$ cat config.mk
export PLATFORM = ihp-sg13g2
export DESIGN_NAME = armleocpu_ptw_rr
export DESIGN_NICKNAME = d
export VERILOG_FILES = /design/src/rtl/armleocpu_ptw_rr.sv
export SDC_FILE = /design/constraint.sdc
export NUM_CORES = 1
export LEC_CHECK = 0
export BUFFER_PORTS_ARGS = -buffer_cell sg13g2_buf_2
export CAP_MARGIN = 20
export CORE_MARGIN = 22
export CORE_UTILIZATION = 55
export DETAILED_ROUTE_END_ITERATION = 16
export GPL_TIMING_DRIVEN = 0
export PLACE_DENSITY = 0.85
export SLEW_MARGIN = 10
export SYNTH_ARGS = -nofsm -noshare
export SYNTH_HDL_FRONTEND = slang
export SYNTH_SLANG_ARGS = --single-unit
$ cat constraint.sdc
create_clock -name clk -period 4 [get_ports clk]
set_input_delay 0.4 -clock clk [delete_from_list [all_inputs] [get_ports clk]]
set_output_delay 0.4 -clock clk [all_outputs]
set_load 0.02 [all_outputs]
$ cat src/rtl/armleocpu_ptw_rr.sv
// Sv32 page table walker shared by CHANNELS TLB clients through a round-robin arbiter.
// One walk is in flight at a time over a read-only Avalon-MM master.
module armleocpu_ptw_rr #(
    parameter int CHANNELS = 2,
    parameter int PA_WIDTH = 34
) (
    input  logic                     clk,
    input  logic                     rst,

    output logic [PA_WIDTH-1:0]      avl_address,
    output logic                     avl_read,
    input  logic [31:0]              avl_readdata,
    input  logic                     avl_readdatavalid,
    input  logic                     avl_waitrequest,
    input  logic [1:0]               avl_response,

    input  logic [CHANNELS-1:0]      req_valid,
    input  logic [20*CHANNELS-1:0]   req_vpn,
    output logic [CHANNELS-1:0]      req_ready,

    output logic                     resp_valid,
    output logic [CHANNELS-1:0]      resp_channel,
    output logic                     resp_pagefault,
    output logic                     resp_accessfault,
    output logic [7:0]               resp_access_bits,
    output logic [21:0]              resp_ppn,
    output logic                     resp_megapage,

    input  logic                     satp_mode,
    input  logic [21:0]              satp_ppn
);

    localparam int PTR_W = (CHANNELS > 1) ? $clog2(CHANNELS) : 1;

    typedef enum logic [1:0] {IDLE, ISSUE, WAIT, RESP} state_t;

    state_t              state;
    state_t              state_next;

    logic [PTR_W-1:0]    ptr;
    logic [PTR_W-1:0]    ptr_next;
    logic [PTR_W-1:0]    grant_idx;
    logic [PTR_W-1:0]    cand;
    logic                grant_any;
    logic [CHANNELS-1:0] grant_onehot;
    logic [19:0]         grant_vpn;
    logic                accept;

    logic [19:0]         vpn;
    logic [21:0]         base;
    logic                level;
    logic [CHANNELS-1:0] chan;

    logic                res_pf;
    logic                res_af;
    logic [7:0]          res_bits;
    logic [21:0]         res_ppn;
    logic                res_mega;

    logic [33:0]         addr_full;
    logic                pte_v, pte_r, pte_w, pte_x, pte_u, pte_a, pte_d;
    logic                pte_leaf;
    logic                pte_done;
    logic                walk_af, walk_pf, walk_ok, walk_descend;
    logic [21:0]         leaf_ppn;
    logic                unused_bits;

    // Round-robin scan: first valid channel at or after ptr, wrapping
    always_comb begin
        grant_any = 1'b0;
        grant_idx = '0;
        cand      = '0;
        for (int k = 0; k < CHANNELS; k++) begin
            cand = PTR_W'((int'(ptr) + k) % CHANNELS);
            if (!grant_any && req_valid[cand]) begin
                grant_any = 1'b1;
                grant_idx = cand;
            end
        end
    end

    always_comb begin
        grant_onehot = '0;
        grant_vpn    = '0;
        for (int i = 0; i < CHANNELS; i++) begin
            if (grant_any && (grant_idx == PTR_W'(i))) begin
                grant_onehot[i] = 1'b1;
                grant_vpn       = req_vpn[i*20 +: 20];
            end
        end
    end

    always_comb begin
        ptr_next = '0;
        if (int'(grant_idx) + 1 < CHANNELS) begin
            ptr_next = grant_idx + 1'b1;
        end
    end

    assign accept = (state == IDLE) && grant_any;

    assign addr_full = {base, (level ? vpn[19:10] : vpn[9:0]), 2'b00};

    assign pte_v    = avl_readdata[0];
    assign pte_r    = avl_readdata[1];
    assign pte_w    = avl_readdata[2];
    assign pte_x    = avl_readdata[3];
    assign pte_u    = avl_readdata[4];
    assign pte_a    = avl_readdata[6];
    assign pte_d    = avl_readdata[7];
    assign pte_leaf = pte_r | pte_x;
    assign pte_done = (state == WAIT) && avl_readdatavalid;

    // A level-1 leaf is a megapage: low PPN half comes from the VPN
    assign leaf_ppn = level ? {avl_readdata[31:20], vpn[9:0]} : avl_readdata[31:10];

    assign unused_bits = ^{avl_readdata[9:8], addr_full};

    // PTE classification, first match wins
    always_comb begin
        walk_af      = 1'b0;
        walk_pf      = 1'b0;
        walk_ok      = 1'b0;
        walk_descend = 1'b0;
        if (avl_response != 2'b00) begin
            walk_af = 1'b1;
        end else if (!pte_v || (!pte_r && pte_w)) begin
            walk_pf = 1'b1;
        end else if (pte_leaf && !pte_a) begin
            walk_pf = 1'b1;
        end else if (pte_leaf && level && (avl_readdata[19:10] != 10'd0)) begin
            walk_pf = 1'b1;
        end else if (pte_leaf) begin
            walk_ok = 1'b1;
        end else if (!level) begin
            walk_pf = 1'b1;
        end else if (pte_d || pte_a || pte_u) begin
            walk_pf = 1'b1;
        end else begin
            walk_descend = 1'b1;
        end
    end

    always_ff @(posedge clk) begin
        if (rst) begin
            state <= IDLE;
        end else begin
            state <= state_next;
        end
    end

    always_comb begin
        state_next = state;
        case (state)
            IDLE:  if (accept) state_next = satp_mode ? ISSUE : RESP;
            ISSUE: if (!avl_waitrequest) state_next = WAIT;
            WAIT:  if (avl_readdatavalid) state_next = walk_descend ? ISSUE : RESP;
            RESP:  state_next = IDLE;
            default: state_next = IDLE;
        endcase
    end

    always_ff @(posedge clk) begin
        if (rst) begin
            ptr      <= '0;
            vpn      <= '0;
            base     <= '0;
            level    <= 1'b0;
            chan     <= '0;
            res_pf   <= 1'b0;
            res_af   <= 1'b0;
            res_bits <= '0;
            res_ppn  <= '0;
            res_mega <= 1'b0;
        end else if (accept) begin
            ptr      <= ptr_next;
            vpn      <= grant_vpn;
            base     <= satp_ppn;
            level    <= 1'b1;
            chan     <= grant_onehot;
            res_pf   <= 1'b0;
            res_af   <= 1'b0;
            res_mega <= 1'b0;
            // Bare mode: identity mapping with full permissions, answered without a walk
            res_ppn  <= satp_mode ? 22'd0 : {2'b00, grant_vpn};
            res_bits <= satp_mode ? 8'h00 : 8'hCF;
        end else if (pte_done) begin
            if (walk_descend) begin
                base  <= avl_readdata[31:10];
                level <= 1'b0;
            end else begin
                res_af   <= walk_af;
                res_pf   <= walk_pf;
                res_ppn  <= walk_ok ? leaf_ppn : 22'd0;
                res_bits <= walk_ok ? avl_readdata[7:0] : 8'h00;
                res_mega <= walk_ok && level;
            end
        end
    end

    always_comb begin
        avl_read         = 1'b0;
        avl_address      = '0;
        req_ready        = '0;
        resp_valid       = 1'b0;
        resp_channel     = '0;
        resp_pagefault   = 1'b0;
        resp_accessfault = 1'b0;
        resp_access_bits = '0;
        resp_ppn         = '0;
        resp_megapage    = 1'b0;
        if (!rst) begin
            case (state)
                IDLE: req_ready = grant_onehot;
                ISSUE: begin
                    avl_read    = 1'b1;
                    avl_address = addr_full[PA_WIDTH-1:0];
                end
                RESP: begin
                    resp_valid       = 1'b1;
                    resp_channel     = chan;
                    resp_pagefault   = res_pf;
                    resp_accessfault = res_af;
                    resp_access_bits = res_bits;
                    resp_ppn         = res_ppn;
                    resp_megapage    = res_mega;
                end
                default: ;
            endcase
        end
    end

endmodule

$ cat ihp-sg13g2_excerpts/config.mk
# Excerpt of ihp-sg13g2/config.mk
# The design's config.mk overrides what is set with ?=.
export DONT_USE_CELLS += \
sg13g2_lgcp_1 \
sg13g2_sighold \
sg13g2_slgcp_1 \
sg13g2_dfrbp_2
export IO_PLACER_V ?= Metal2
export IO_PLACER_H ?= Metal3
export MIN_ROUTING_LAYER    ?= Metal2
export MAX_ROUTING_LAYER    ?= Metal5
$ cat ihp-sg13g2_excerpts/tech.lef
# Excerpt of ihp-sg13g2/lef/sg13g2_tech.lef
LAYER Metal1
  TYPE ROUTING ;
  DIRECTION HORIZONTAL ;
  PITCH 0.42 ;
  WIDTH 0.16 ;
END Metal1
LAYER Metal2
  TYPE ROUTING ;
  DIRECTION VERTICAL ;
  PITCH 0.48 ;
  WIDTH 0.20 ;
END Metal2
LAYER Metal3
  TYPE ROUTING ;
  DIRECTION HORIZONTAL ;
  PITCH 0.42 ;
  WIDTH 0.20 ;
END Metal3
LAYER Metal4
  TYPE ROUTING ;
  DIRECTION VERTICAL ;
  PITCH 0.48 ;
  WIDTH 0.20 ;
END Metal4
LAYER Metal5
  TYPE ROUTING ;
  DIRECTION HORIZONTAL ;
  PITCH 0.42 ;
  WIDTH 0.20 ;
END Metal5
# Excerpt of ihp-sg13g2/lef/sg13g2_stdcell.lef
SITE CoreSite
  CLASS CORE ;
  SIZE 0.48 BY 3.78 ;
END CoreSite
$ cat ihp-sg13g2_excerpts/setRC.tcl
# Excerpt of ihp-sg13g2/setRC.tcl
# kohm/um and pF/um, for estimates until the routed wires are extracted.
set_layer_rc -layer Metal2 -resistance 2.53519E-03 -capacitance 1.69121E-04
set_layer_rc -layer Metal3 -resistance 1.54329E-03 -capacitance 1.82832E-04
set_layer_rc -layer Metal4 -resistance 6.31424E-04 -capacitance 1.66454E-04
set_layer_rc -layer Metal5 -resistance 6.84051E-04 -capacitance 8.57431E-05
set_wire_rc -signal -resistance 2.07259E-03 -capacitance 1.73072E-04
set_wire_rc -clock -resistance 2.48603E-03 -capacitance 1.44812E-04
$ cat ihp-sg13g2_excerpts/cells.lib
/* Excerpt of the cell library that the flow read, with its values unchanged. It holds, for a
   selection of cell families, the type with the most total area after synthesis of the first run.
   It also covers part of the worst setup path after synthesis of the first run. Delay tables are
   given for some arcs of that path. Further tables are examples, with their first few index points
   only. Other cells, attributes and tables are omitted. */
/* ihp-sg13g2/lib/sg13g2_stdcell_typ_1p20V_25C.lib */
library (sg13g2_stdcell_typ_1p20V_25C) {
  delay_model : table_lookup;
  capacitive_load_unit (1,pf);
  leakage_power_unit : "1pW";
  time_unit : "1ns";
  voltage_unit : "1V";
  nom_temperature : 25;
  nom_voltage : 1.2;
  operating_conditions (sg13g2_stdcell_typ_1p20V_25C) {
    process : 1;
    temperature : 25;
    voltage : 1.2;
  }
  power_lut_template (POWER_7x7ds1) {
    variable_1 : input_transition_time;
    variable_2 : total_output_net_capacitance;
  }
  lu_table_template (TIMING_DELAY_7x7ds1) {
    variable_1 : input_net_transition;
    variable_2 : total_output_net_capacitance;
  }
  power_lut_template (passive_POWER_7x1ds1) {
    variable_1 : input_transition_time;
  }
  cell (sg13g2_a21oi_1) {
    area : 9.072;
    cell_leakage_power : 114.477;
    pin (Y) {
      direction : "output";
      function : "!((A1*A2)+B1)";
      max_capacitance : 0.3;
      internal_power () {
        related_pin : "B1";
        rise_power (POWER_7x7ds1) {
          index_1 ("0.0186, 0.0966, 0.174");
          index_2 ("0.001, 0.0234, 0.039");
          values ( \
            "0.00220478, 0.00264468, 0.0026041", \
            "0.00214634, 0.00240001, 0.00244723", \
            "0.00229774, 0.00232475, 0.00238325" \
          );
        }
      }
    }
    pin (A1) {
      direction : "input";
      capacitance : 0.00301392;
    }
    pin (A2) {
      direction : "input";
      capacitance : 0.00304949;
    }
    pin (B1) {
      direction : "input";
      capacitance : 0.00287829;
    }
  }
  cell (sg13g2_and2_1) {
    area : 9.072;
    cell_leakage_power : 137.61;
    pin (X) {
      direction : "output";
      function : "(A*B)";
      max_capacitance : 0.3;
      timing () {
        related_pin : "B";
        timing_sense : positive_unate;
        timing_type : combinational;
        cell_rise (TIMING_DELAY_7x7ds1) {
          index_1 ("0.0186, 0.0966, 0.174, 0.3294, 0.6408, 1.263, 2.5074");
          index_2 ("0.001, 0.0234, 0.039, 0.0648, 0.108, 0.18, 0.3");
          values ( \
            "0.0708644, 0.139707, 0.183297, 0.254913, 0.374553, 0.573992, 0.906072", \
            "0.101782, 0.171414, 0.21506, 0.286705, 0.406499, 0.60576, 0.938076", \
            "0.12286, 0.19369, 0.237393, 0.309169, 0.428788, 0.628273, 0.960245", \
            "0.153264, 0.226618, 0.270243, 0.341977, 0.461873, 0.661303, 0.993491", \
            "0.194895, 0.275986, 0.319144, 0.390797, 0.510158, 0.709518, 1.04161", \
            "0.249501, 0.343695, 0.388548, 0.460117, 0.57928, 0.778562, 1.11102", \
            "0.321032, 0.436225, 0.485923, 0.559083, 0.679413, 0.879465, 1.2122" \
          );
        }
      }
    }
    pin (A) {
      direction : "input";
      capacitance : 0.00254256;
    }
    pin (B) {
      direction : "input";
      capacitance : 0.00253612;
    }
  }
  cell (sg13g2_buf_1) {
    area : 7.2576;
    pin (X) {
      direction : "output";
      function : "A";
      max_capacitance : 0.3;
      timing () {
        related_pin : "A";
        timing_sense : positive_unate;
        timing_type : combinational;
        cell_rise (TIMING_DELAY_7x7ds1) {
          index_1 ("0.0186, 0.0966, 0.174, 0.3294, 0.6408, 1.263, 2.5074");
          index_2 ("0.001, 0.0234, 0.039, 0.0648, 0.108, 0.18, 0.3");
          values ( \
            "0.0497009, 0.115315, 0.158891, 0.230819, 0.350969, 0.551218, 0.884669", \
            "0.0829743, 0.149228, 0.192875, 0.26469, 0.385024, 0.585176, 0.91895", \
            "0.103788, 0.170779, 0.214343, 0.286279, 0.406452, 0.606907, 0.940268", \
            "0.132908, 0.202704, 0.246186, 0.317797, 0.437829, 0.63809, 0.971759", \
            "0.172056, 0.249008, 0.292117, 0.363637, 0.483223, 0.683356, 1.01661", \
            "0.224761, 0.315172, 0.358203, 0.429152, 0.5489, 0.747993, 1.08054", \
            "0.295565, 0.406667, 0.45348, 0.525325, 0.64542, 0.845755, 1.1786" \
          );
        }
      }
    }
    pin (A) {
      direction : "input";
      capacitance : 0.00226339;
    }
  }
  cell (sg13g2_dfrbpq_1) {
    area : 48.9888;
    cell_leakage_power : 510.516;
    pin (Q) {
      direction : "output";
      function : "IQ";
      max_capacitance : 0.3;
    }
    pin (CLK) {
      direction : "input";
      capacitance : 0.00276968;
      internal_power () {
        rise_power (passive_POWER_7x1ds1) {
          index_1 ("0.0186, 0.0966, 0.174");
          values ( \
            "0.0110468, 0.0106605, 0.0106869" \
          );
        }
      }
    }
    pin (D) {
      direction : "input";
      capacitance : 0.00141962;
    }
    pin (RESET_B) {
      direction : "input";
      capacitance : 0.00508666;
    }
    ff (IQ,IQN) {
      clear : "RESET_B'";
      clocked_on : "CLK";
      next_state : "D";
    }
  }
  cell (sg13g2_o21ai_1) {
    area : 9.072;
    cell_leakage_power : 126.64;
    pin (Y) {
      direction : "output";
      function : "!((A1+A2)*B1)";
      max_capacitance : 0.3;
    }
    pin (A1) {
      direction : "input";
      capacitance : 0.00337155;
    }
    pin (A2) {
      direction : "input";
      capacitance : 0.0033406;
    }
    pin (B1) {
      direction : "input";
      capacitance : 0.00320963;
    }
  }
}
## Use of the excerpt's cells after synthesis of the first run

Instances and area:

| cell type | number | total area (um^2) |
|---|---|---|
| dfrbpq_1 | 80 | 3919.1 |
| a21oi_1 | 79 | 716.7 |
| o21ai_1 | 71 | 644.1 |
| and2_1 | 54 | 489.9 |
| buf_1 | 40 | 290.3 |
| types not in the excerpt (28) | 309 | 2961.8 |
| total | 633 | 9021.9 |

## Slew, load and delay along the worst setup path after synthesis of the first run

No wires, ideal clock.

| launch | value |
|---|---|
| path kind | input to output |
| arrival at the input port | 0.4000 ns |

Arcs:

| cell type | arc | edge in and out | input transition (ns) | fanout | load capacitance (pF) | arc delay (ns) |
|---|---|---|---|---|---|---|
| nor2_1 | B->Y | fall->rise | 0.0000 | 2 | 0.0057 | 0.0574 |
| and2_1 | B->X | rise->rise | 0.0678 | 1 | 0.0023 | 0.0944 |
| buf_1 | A->X | rise->rise | 0.0248 | 8 | 0.0198 | 0.1076 |
| buf_1 | A->X | rise->rise | 0.0895 | 10 | 0.0433 | 0.2018 |
| and2_1 | B->X | rise->rise | 0.1841 | 2 | 0.0223 | 0.1923 |
| buf_1 | A->X | rise->rise | 0.1024 | 1 | 0.0200 | 0.1408 |

| at the end point | value |
|---|---|
| arrival | 1.1942 ns |
| required time | 3.6000 ns |
| path slack | 2.4058 ns |

==> results by group, run 1 <==
Clocking
  • Clock transition at the registers of the reported paths: 0.03 ns
  • Clk Latency, worst-skew pair: 0.33 ns
  • Post-CTS Setup Inserts: 0
  • Hold_buf cts: 0
  • CTS tree: done
  • # H-tree levels: 4
  • TritonCTS sink count: 80
  • Post-CTS sizing: 0
  • Root Buffer: buf_4
  • CTS max path bufs: 2
  • CTS buffer count: 17

Logic synthesis
  • Sequential area share after synthesis: 43.4%
  • Area contributors post-synth: dfrbpq_1 43%, a21oi_1 7.9%, o21ai_1 7.1%, and2_1 5.4%, mux2_1 4.4%
  • Biggest area consumer among synthesized cells: dfrbpq_1
  • Synth cell types: 33
  • Mux share of post-synthesis cell area: 4.42%
  • Xor/xnor cell area share of the yosys netlist: 0%
  • Syn Inst Count: 633
  • Main flop type after synthesis: dfrbpq_1
  • Simple-gate portion of the synthesized area: 19.7%
  • Post-synthesis compound-gate area fraction: 22.8%
  • Synth Cell Area: 9020 sq um
  • Share of the synthesized area in the top cell type: 43.4%
  • Yosys warning count: 1
  • Syn Area/Cell: 14.3 sq um
  • Largest family of logic cells by synthesized area: compound AO/OA/AOI/OAI gates
  • Yosys reg bits: 80

Timing
  • Tightest Pin Transition: 0.329 ns
  • Final setup vio count: 0
  • Unrepaired setup endpoints after global routing: no
  • Fin crit share: 52.2%
  • Tmin final: 2.09 ns
  • Layout Skew: 0.00624 ns
  • Slew Limit Fails: 0
  • Max-fanout violation count: 1
  • Fin Hold WS: 0.256 ns
  • Setup tns final: 0 ns
  • Max frequency: 479 MHz
  • Endpoints failing hold: 0
  • Rel. slew slack: 86.9%

Worst setup path
  • Kind of critical path: reg2out
  • Critical Path RT: 3.60 ns
  • CP Capture Type: primary output
  • CP Max Fanout: 8
  • Crit path arrival time: 1.69 ns
  • Critical path startpoint category: flip-flop

Drt
  • Drt wl/cell: 27.7 microns
  • Vias: 5353
  • Drt pass-1 iters: 4
  • Vias per Instance: 5.68
  • DRC: 0
  • Routed Antenna Nets: 0
  • Drt total wl: 26100 microns
  • Iter 0 DRT Violations: 314

Finish
  • Final nets: 1048
  • Share of layout cells above drive strength 1: 24.3%
  • Area Growth Syn to Fin: 31.3%
  • Fill count: 782
  • Antenna diodes: 0

Die
  • Core area: 15900 sq um
  • I/O pin count: 176
  • Die area: 29600 sq um
  • Initial Util: 56.7%
  • DIE WIDTH: 172 microns
  • Tap cells: 0
  • Chip height: 172 microns
  • Row count: 33

Power and ir drop
  • Max VDD drop: 0.00446 V
  • Leak Pwr: 324 nW
  • Power Density: 178 nW/um^2

Global routing
  • Initial antenna violation count: 0
  • Congestion Overflow GR: 0
  • Total global-route track usage: 11.8%
  • First-pass GRT wire length: 38100 microns
  • Largest net degree at the start of global routing: 17
  • Vias in the first global route: 5350

Flow run
  • Number of max-cap violations: 0

Placed design
  • HPWL Detailed: 22300 microns
  • Number of port buffers: 170
  • Final Wtd Congestion: 0.584

Run status
  • Status: complete, but fails checks
  • Violated checks: fanout limit

Min path
  • Hold Path Class: in2reg
## power by group
part | total [mW] | switching, mW | internal [mW]
Combinational | 0.378 | 0.235 | 0.143
Sequential | 1.22 | 0.0266 | 1.20
Clock | 0.509 | 0.207 | 0.301
## cell usage after synthesis, types with 17 or more instances
library cell and number:
dfrbpq_1 80, a21oi_1 79, o21ai_1 71, inv_1 59, and2_1 54, nand2_1 50
nor2_1 48, buf_1 40, a22oi_1 29, mux2_1 22, a21oi_2 19, nand3_1 17
## layout by cell type (no fill, tap or decap), types with 17 or more instances in the layout
cell type  instances
a21oi_1           79
inv_1             59
buf_8             18
a21oi_2           19
nor2_1            48
mux2_1            22
nand3_1           17
and2_1            54
dfrbpq_1          80
nand2_1           50
buf_1             83
buf_2            182
tiehi             80
a22oi_1           29
o21ai_1           71
## cell families after synthesis
family | count (synthesis)
compound gates | 206
buf+inv | 117
flops | 80
mux | 22
other cells | 2
simple gates | 206
## sequential cells by signal (all words and copies together) (netlist names)
register,cells
ptr,1
state,2
res_ppn,22
level,1
chan,2
res_bits,7
res_pf,1
base,22
res_af,1
res_mega,1
vpn,20
## critical path, stage by stage, from the launching register on
cell      delay, ns
dfrbpq_1       0.17
buf_2          0.10
inv_1          0.08
nor2_1         0.11
and2_1         0.11
buf_1          0.17
buf_1          0.14
buf_1          0.17
and2_1         0.14
buf_1          0.07
buf_2          0.09
## through the flow
stage | cells | cell area (sq um) | utilization [%] | setup WS (ns) | power [mW]
floorplan | 713 | 9600 | - | 2.41 | 1.45
global placement | 883 | 11100 | 70.0 | 2.24 | 1.56
finish | 943 | 11800 | 74.4 | 1.91 | 2.11
detailed placement | 926 | 11500 | 71.9 | 2.08 | 1.60
global route | 943 | 11800 | 74.4 | 1.73 | 2.18
CTS | 943 | 11800 | 74.4 | 1.89 | 2.10
## layout make-up
type | count | area (sq um) | area share [%]
Inverter | 59 | 321 | 2.71
Sequential cell | 80 | 3920 | 33.1
Buffer | 58 | 535 | 4.52
Tie cell | 82 | 595 | 5.02
Multi-Input combinational cell | 434 | 4230 | 35.7
Clock buffer | 17 | 392 | 3.31
Timing Repair Buffer | 213 | 1850 | 15.6
## layer usage
layer / GRT usage (%) / part of all wire (%) / wire [microns] / vias to the layer above
Metal5: 0 / 0 / 0 / -
Metal4: 0.173 / 4.8 / 1270 / 0
Metal3: 18.7 / 45 / 11800 / 221
Metal2: 29.7 / 50 / 13100 / 2403
Metal1: - / - / - / 2729
## path summary, 6_finish.rpt
kind / startpoint / slack [ns] / to / cells after the start
worst min-delay path: avl_readdata[5] / 0.26 / res_bits[5] / 3
worst max register to register: level / 2.07 / base[12] / 9
worst max-delay path: state[0] / 1.91 / resp_access_bits[6] / 10
worst min register to register: res_ppn[21] / 0.29 / res_ppn[21] / 2
No activity file was read; power rests on OpenSTA's default activity.
==> inputs of run 2 (changes only) <==
ABC_AREA = 1   (was not set)
CORE_UTILIZATION = 53   (was 55)
PLACE_DENSITY = 0.83   (was 0.85)
clock period = 1.95 ns   (was 4 ns; I/O delays follow)
==> run 2 against run 1 <==
  * The run still ends with fanout limit unresolved
  * Clock-buffer cell count is the same
  * Global-route usage is essentially flat
  * Non-clock buffer count shrank 8
  * Area after synthesis shrank 2.4%
  * Hold slack lost 0.19 ns
  * Register-to-register slack lost 1.9 ns
  * Synthesized cell count grew 7.1%
  * Largest power group unchanged
  * Combinational power grew to 3.3 times the previous value
  * Worst setup slack lost 1.8 ns
==> results by group, run 2 <==
Die
  • Row count: 33 (unchanged)
  • Chip height: 173 microns (+0.47%)
  • DIE WIDTH: 173 microns (+0.47%)
  • Tap cells: 0 (unchanged)
  • Initial Util: 54.9% (-1.8 points)
  • Core area: 16000 sq um (+0.75%)
  • Die area: 29900 sq um (+0.94%)
  • I/O pin count: 176 (unchanged)

Timing
  • Layout Skew: 0.00512 ns (-0.00112 ns)
  • Rel. slew slack: 90.2% (+3.3 points)
  • Tmin final: 1.81 ns
  • Max-fanout violation count: 1 (unchanged)
  • Max frequency: 553 MHz
  • Unrepaired setup endpoints after global routing: no
  • Endpoints failing hold: 0 (unchanged)
  • Setup ws final: 0.140 ns (-1.77 ns)
  • Fin crit share: 92.8%
  • Tightest Pin Transition: 0.247 ns (-0.0824 ns)
  • Slew Limit Fails: 0 (unchanged)
  • Final setup vio count: 0 (unchanged)
  • Setup tns final: 0 ns (unchanged)
  • Fin Hold WS: 0.0687 ns (-0.187 ns)

Finish
  • Multi-input gate area: 3980 sq um (-5.9%)
  • Share of layout cells above drive strength 1: 21.5% (-2.8 points)
  • Commonest non-fill, non-tap cells in the layout: 178 x buf_2, 104 x a21oi_1, 101 x nand2_1, 100 x o21ai_1
  • Area Growth Syn to Fin: 32.3%
  • Fill count: 792 (+1.3%)
  • Commonest non-fill, non-tap cell in the layout: buf_2
  • Biggest regs: base: 22 flops, res_ppn: 22 flops, vpn: 20 flops
  • Seq. cell area: 3920 sq um (unchanged)
  • Final nets: 1095 (+4.5%)
  • Layout Cells excl Fill: 990 (+5.0%)
  • Antenna diodes: 0 (unchanged)

Worst setup path
  • CP Capture Type: flip-flop
  • Reg2Reg Setup Slack: 0.14 ns (-1.93 ns)
  • CP Max Fanout: 8 (unchanged)
  • Cells on worst reg2reg path: 12 (+3)
  • R2r endpoint: res_ppn[12]
  • FF-to-FF Start: level
  • Critical path startpoint category: flip-flop
  • Crit path arrival time: 2.01 ns (+0.32 ns)
  • Kind of critical path: reg2reg
  • Critical Path RT: 2.15 ns (-1.45 ns)
  • Critical path startpoint: level
  • Critical path capture point: res_ppn[12]

Logic synthesis
  • Biggest area consumer among synthesized cells: dfrbpq_1
  • Yosys reg bits: 80 (unchanged)
  • Synth cell types: 23 (-30%)
  • Synth top cells by count: 104 x a21oi_1, 101 x nand2_1, 100 x o21ai_1
  • Sequential area share after synthesis: 44.5% (+1.1 points)
  • Synth Cell Area: 8810 sq um (-2.4%)
  • Most frequent cell after synthesis: a21oi_1
  • Share of the synthesized area in the top cell type: 44.5% (+1.1 points)
  • Main flop type after synthesis: dfrbpq_1
  • Yosys warning count: 1 (unchanged)
  • Syn Area/Cell: 13.0 sq um (-8.9%)
  • Syn Inst Count: 678 (+7.1%)
  • Area contributors post-synth: dfrbpq_1 45%, a21oi_1 11%, o21ai_1 10%, nand2_1 8.3%, nor2b_1 7.9%

Global routing
  • Total global-route track usage: 11.8% (+0.020 points)
  • Vias in the first global route: 5514 (+3.1%)
  • First-pass GRT wire length: 39300 microns (+3.3%)
  • Congestion Overflow GR: 0 (unchanged)
  • Initial antenna violation count: 0 (unchanged)
  • Largest net degree at the start of global routing: 17 (unchanged)

Run status
  • Violated checks: fanout limit
  • Status: complete, but fails checks

Power and ir drop
  • Total Power: 5.01 mW (+140%)
  • Leak Pwr: 339 nW (+4.6%)
  • Max VDD drop: 0.0106 V (+140%)
  • Power Density: 430 nW/um^2 (+140%)

Placed design
  • Setup WS pre-CTS: 0.113 ns (-1.97 ns)
  • Number of port buffers: 170 (unchanged)
  • HPWL Detailed: 23100 microns (+3.3%)
  • Final Wtd Congestion: 0.600 (+2.8%)
  • Post-Place Cells: 973 (+5.1%)

Drt
  • Vias: 5620 (+5.0%)
  • Drt pass-1 iters: 5 (+1)
  • Routed Antenna Nets: 0 (unchanged)
  • DRC: 0 (unchanged)
  • Drt total wl: 26900 microns (+3.0%)
  • Drt wl/cell: 27.2 microns (-1.9%)
  • Iter 0 DRT Violations: 390 (+24%)
  • Vias per Instance: 5.68 (about the same)

Clocking
  • Post-CTS Setup Inserts: 0 (unchanged)
  • # H-tree levels: 4 (unchanged)
  • CTS tree: done
  • CTS max path bufs: 2 (unchanged)
  • CTS buffer count: 17 (unchanged)
  • Root Buffer: buf_4
  • Clk Latency, worst-skew pair: 0.33 ns (about the same)
  • Clock transition at the registers of the reported paths: 0.03 ns (about the same)
  • TritonCTS sink count: 80 (unchanged)

Flow run
  • Number of max-cap violations: 0 (unchanged)

Min path
  • Hold Path Class: in2reg
-- run 2: through the flow --
| step | util, % | cell area, sq um |
|---|---|---|
| after floorplan | - | 9390 |
| after global placement | 68.1 | 10900 |
| after detailed placement | 70.1 | 11300 |
| after CTS | 72.6 | 11600 |
| after global routing | 72.6 | 11700 |
| final | 72.6 | 11700 |
-- run 2: critical path, stage by stage (launching register included) --
cell and delay (ns):
dfrbpq_1 0.19, buf_8 0.08, nor2b_2 0.10, nand3_1 0.09
nor2_2 0.12, nor2b_2 0.08, nor2_2 0.13, buf_8 0.11
buf_1 0.21, buf_8 0.14, buf_1 0.18, a21oi_1 0.13
a21oi_1 0.12
-- run 2: worst min path at each step --
stage,from,end,slack [ns],cells past startpoint
final,avl_readdata[4],res_bits[4],0.07,3
after global placement,ptr,ptr,0.29,2
after global routing,avl_readdata[4],res_bits[4],0.05,3
after detailed placement,base[4],base[4],0.29,2
after CTS,avl_readdata[4],res_bits[4],0.06,3
after floorplan,ptr,ptr,0.27,2
-- run 2: logic make-up after synthesis --
kind of cell | share of synthesized area [%]
other | 0.165
and+or+nand+nor | 23.9
AOI/OAI and AO/OA | 21.3
DFF | 44.5
buffers and inverters | 10.1
-- run 2: what timing repair did --
item,4_1_cts,5_1_grt
endpoints found under the hold margin,0,0
hold buffers,0,0
resized for setup,0,2
endpoints found under the setup margin,0,1
-- run 2: area by class of cell --
type | instances | share of cell area (%)
Inverter | 80 | 3.82
Tie cell | 82 | 5.11
Sequential cell | 80 | 33.6
Buffer | 48 | 3.82
Timing Repair Buffer | 215 | 16.1
Multi-Input combinational cell | 468 | 34.2
Clock buffer | 17 | 3.36
-- run 2: metal layers --
metal | wire length [microns] | GRT usage [%] | up-vias
Metal4 | 1700 | 0.345 | 12
Metal3 | 11800 | 18.5 | 307
Metal1 | - | - | 2769
Metal2 | 13300 | 29.7 | 2532
Metal5 | 135 | 0.116 | -
-- run 2: power breakdown --
part           internal, mW  switching [mW]
Combinational         0.487           0.763
Sequential             2.61          0.0982
Clock                 0.618           0.440
==> inputs of run 3 (changes only) <==
--- a/config.mk
+++ b/config.mk
@@ -6,5 +6,4 @@
 export NUM_CORES = 1
 export LEC_CHECK = 0
-export ABC_AREA = 1
 export BUFFER_PORTS_ARGS = -buffer_cell sg13g2_buf_2
 export CAP_MARGIN = 20
==> constraint.sdc (replaced) <==
create_clock -name clk -period 1.95 [get_ports clk]
set_input_delay 0.195 -clock clk [delete_from_list [all_inputs] [get_ports clk]]
set_output_delay 0.195 -clock clk [all_outputs]
set_load 0.01 [all_outputs]
==> run 3 against run 2 <==
  * The run still ends with fanout limit unresolved
  * Power fell by 14%
  * Clock skew is 0.0013 ns lower
  * Clock power barely moved
  * Die area grew 1.8%
  * Sequential power shrank 7.4%
  * Clock-buffer cell count is the same
  * Highest routed layer unchanged
==> results by group, run 3 (synthesis results as in run 1) <==
Run status
  • Status: complete, but fails checks
  • Violated checks: fanout limit

Finish
  • Commonest non-fill, non-tap cell in the layout: buf_2
  • Area Growth Syn to Fin: 31.8%
  • Final nets: 1051 (-4.0%)
  • Biggest regs: base: 22 flops, res_ppn: 22 flops, vpn: 20 flops
  • Multi-input gate area: 4230 sq um (+6.3%)
  • Util after Layout: 71.1% (-1.5 points)
  • Fill count: 845 (+6.7%)
  • Share of layout cells above drive strength 1: 24.6% (+3.1 points)
  • Seq. cell area: 3920 sq um (unchanged)
  • Commonest non-fill, non-tap cells in the layout: 185 x buf_2, 82 x buf_1, 80 x dfrbpq_1, 80 x tiehi, 79 x a21oi_1
  • Antenna diodes: 0 (unchanged)

Clocking
  • Hold_buf cts: 0 (unchanged)
  • Clk Latency, worst-skew pair: 0.33 ns (about the same)
  • CTS buffer count: 17 (unchanged)
  • TritonCTS sink count: 80 (unchanged)
  • # H-tree levels: 4 (unchanged)
  • CTS max path bufs: 2 (unchanged)
  • CTS tree: done
  • Root Buffer: buf_4
  • Clock transition at the registers of the reported paths: 0.03 ns (about the same)

Die
  • Die area: 30400 sq um (+1.8%)
  • Chip height: 174 microns (+0.92%)
  • Row count: 34 (+3.0%)
  • I/O pin count: 176 (unchanged)
  • Core area: 16700 sq um (+4.2%)
  • Tap cells: 0 (unchanged)
  • Initial Util: 54.0% (-0.90 points)
  • DIE WIDTH: 174 microns (+0.92%)

Placed design
  • Number of port buffers: 170 (unchanged)
  • Setup WS pre-CTS: 0.0503 ns (-0.0629 ns)
  • Final Wtd Congestion: 0.588 (-2.0%)
  • HPWL Detailed: 23100 microns (about the same)

Timing
  • Fin Hold WS: 0.0507 ns (-0.0180 ns)
  • Setup ws final: 0.0942 ns (-0.0459 ns)
  • Max frequency: 539 MHz (-2.5%)
  • Tightest Pin Transition: 0.314 ns (+0.0670 ns)
  • Final setup vio count: 0 (unchanged)
  • Endpoints failing hold: 0 (unchanged)
  • Slew Limit Fails: 0 (unchanged)
  • Tmin final: 1.86 ns (+0.0459 ns)
  • Unrepaired setup endpoints after global routing: no
  • Fin crit share: 95.2% (+2.4 points)
  • Setup tns final: 0 ns (unchanged)
  • Rel. slew slack: 87.5% (-2.7 points)
  • Max-fanout violation count: 1 (unchanged)
  • Layout Skew: 0.00387 ns (-0.00126 ns)

Global routing
  • Initial antenna violation count: 0 (unchanged)
  • Metal2 usage: 28.7% (-1.0 points)
  • Grt peak-use layer: Metal2
  • Total global-route track usage: 11.7% (-0.12 points)
  • First-pass GRT wire length: 39400 microns (+0.27%)
  • Vias in the first global route: 5485 (-0.53%)
  • Largest net degree at the start of global routing: 17 (unchanged)
  • Metal4 Usage GRT: 0.520% (+0.18 points)
  • Congestion Overflow GR: 0 (unchanged)
  • Metal3 GRT Util: 18.8% (+0.34 points)

Drt
  • Vias: 5413 (-3.7%)
  • Drt pass-1 iters: 4 (-1)
  • Vias per Instance: 5.72 (+0.80%)
  • Drt wl/cell: 28.4 microns (+4.5%)
  • Routed Antenna Nets: 0 (unchanged)
  • DRC: 0 (unchanged)
  • Drt total wl: 26800 microns (-0.16%)
  • Iter 0 DRT Violations: 382 (-2.1%)

Power and ir drop
  • Power Density: 364 nW/um^2 (-15%)
  • Max VDD drop: 0.0105 V (-0.99%)
  • Total Power: 4.33 mW (-14%)
  • Leak Pwr: 368 nW (+8.3%)

Worst setup path
  • Critical path startpoint category: flip-flop
  • Kind of critical path: reg2out
  • CP Max Fanout: 8 (unchanged)
  • Cells on worst reg2reg path: 10 (-2)
  • Crit path arrival time: 1.66 ns (-0.35 ns)
  • Reg2Reg Setup Slack: 0.13 ns (about the same)
  • FF-to-FF Start: state[1]
  • R2r endpoint: res_ppn[3]
  • Critical Path RT: 1.75 ns (-0.40 ns)
  • CP Capture Type: primary output

Flow run
  • Number of max-cap violations: 0 (unchanged)

Min path
  • Hold Path Class: in2reg
  • WHS Endpoint: res_bits[4]
  • Worst hold start: avl_readdata[4]
  • Hold path depth: 3 (unchanged)
run 3: cell types whose count changed in the layout (fill, tap and decap cells not counted), moves of 5 or more:
cell,before,now
nand2_1,101,50
buf_2,178,185
nor2b_1,77,2
nor2_1,58,48
a21oi_1,104,79
nand3_1,12,17
buf_1,77,82
mux2_1,0,22
and2_1,0,54
a21oi_2,0,19
nand2b_1,2,9
a22oi_1,0,29
o21ai_1,100,71
inv_1,77,59
run 3: final cells by class:
cell class,count,area share [%]
buffer,58,4.52
clock buffer,17,3.30
inverter,59,2.70
multi-input combinational,434,35.6
sequential,80,33.0
tie,82,5.00
timing repair buffer,216,15.9
run 3: worst max path at each step:
stage	from	endpoint	slack, ns	depth (start not counted)
after detailed placement	level	base[5]	0.05	9
after floorplan	level	base[13]	0.68	7
final	state[0]	avl_address[13]	0.09	9
after global routing	state[0]	avl_address[13]	0.004	9
after global placement	avl_readdata[16]	res_bits[4]	0.52	8
after CTS	level	base[5]	0.02	9
run 3: worst max-delay path, stage by stage, from the launching register on:
cell and delay (ns):
dfrbpq_1 0.17, buf_2 0.10, inv_1 0.07, nor2_1 0.10, nand2b_1 0.08, buf_1 0.19, buf_1 0.16, buf_1 0.19
nor2_1 0.15, buf_2 0.12
run 3: report_power, final:
part | internal (mW) | switching [mW]
sequential | 2.45 | 0.0530
clock | 0.618 | 0.444
combinational | 0.293 | 0.475
run 3: metal layers:
layer	wire, microns	part of all wire (%)
Metal2	13200	49
Metal4	1550	5.8
Metal3	12100	45
Metal5	5	0.019
run 3: through the flow:
step,instances,area [sq um]
after floorplan,713,9600
after global placement,883,11100
after detailed placement,926,11500
after CTS,943,11800
after global routing,946,11900
final,946,11900
run 3: repair_timing:
action                                  4_1_cts  5_1_grt
gates resized for setup                       0        3
endpoints found under the setup margin        0       27
setup buffers                                 0        3
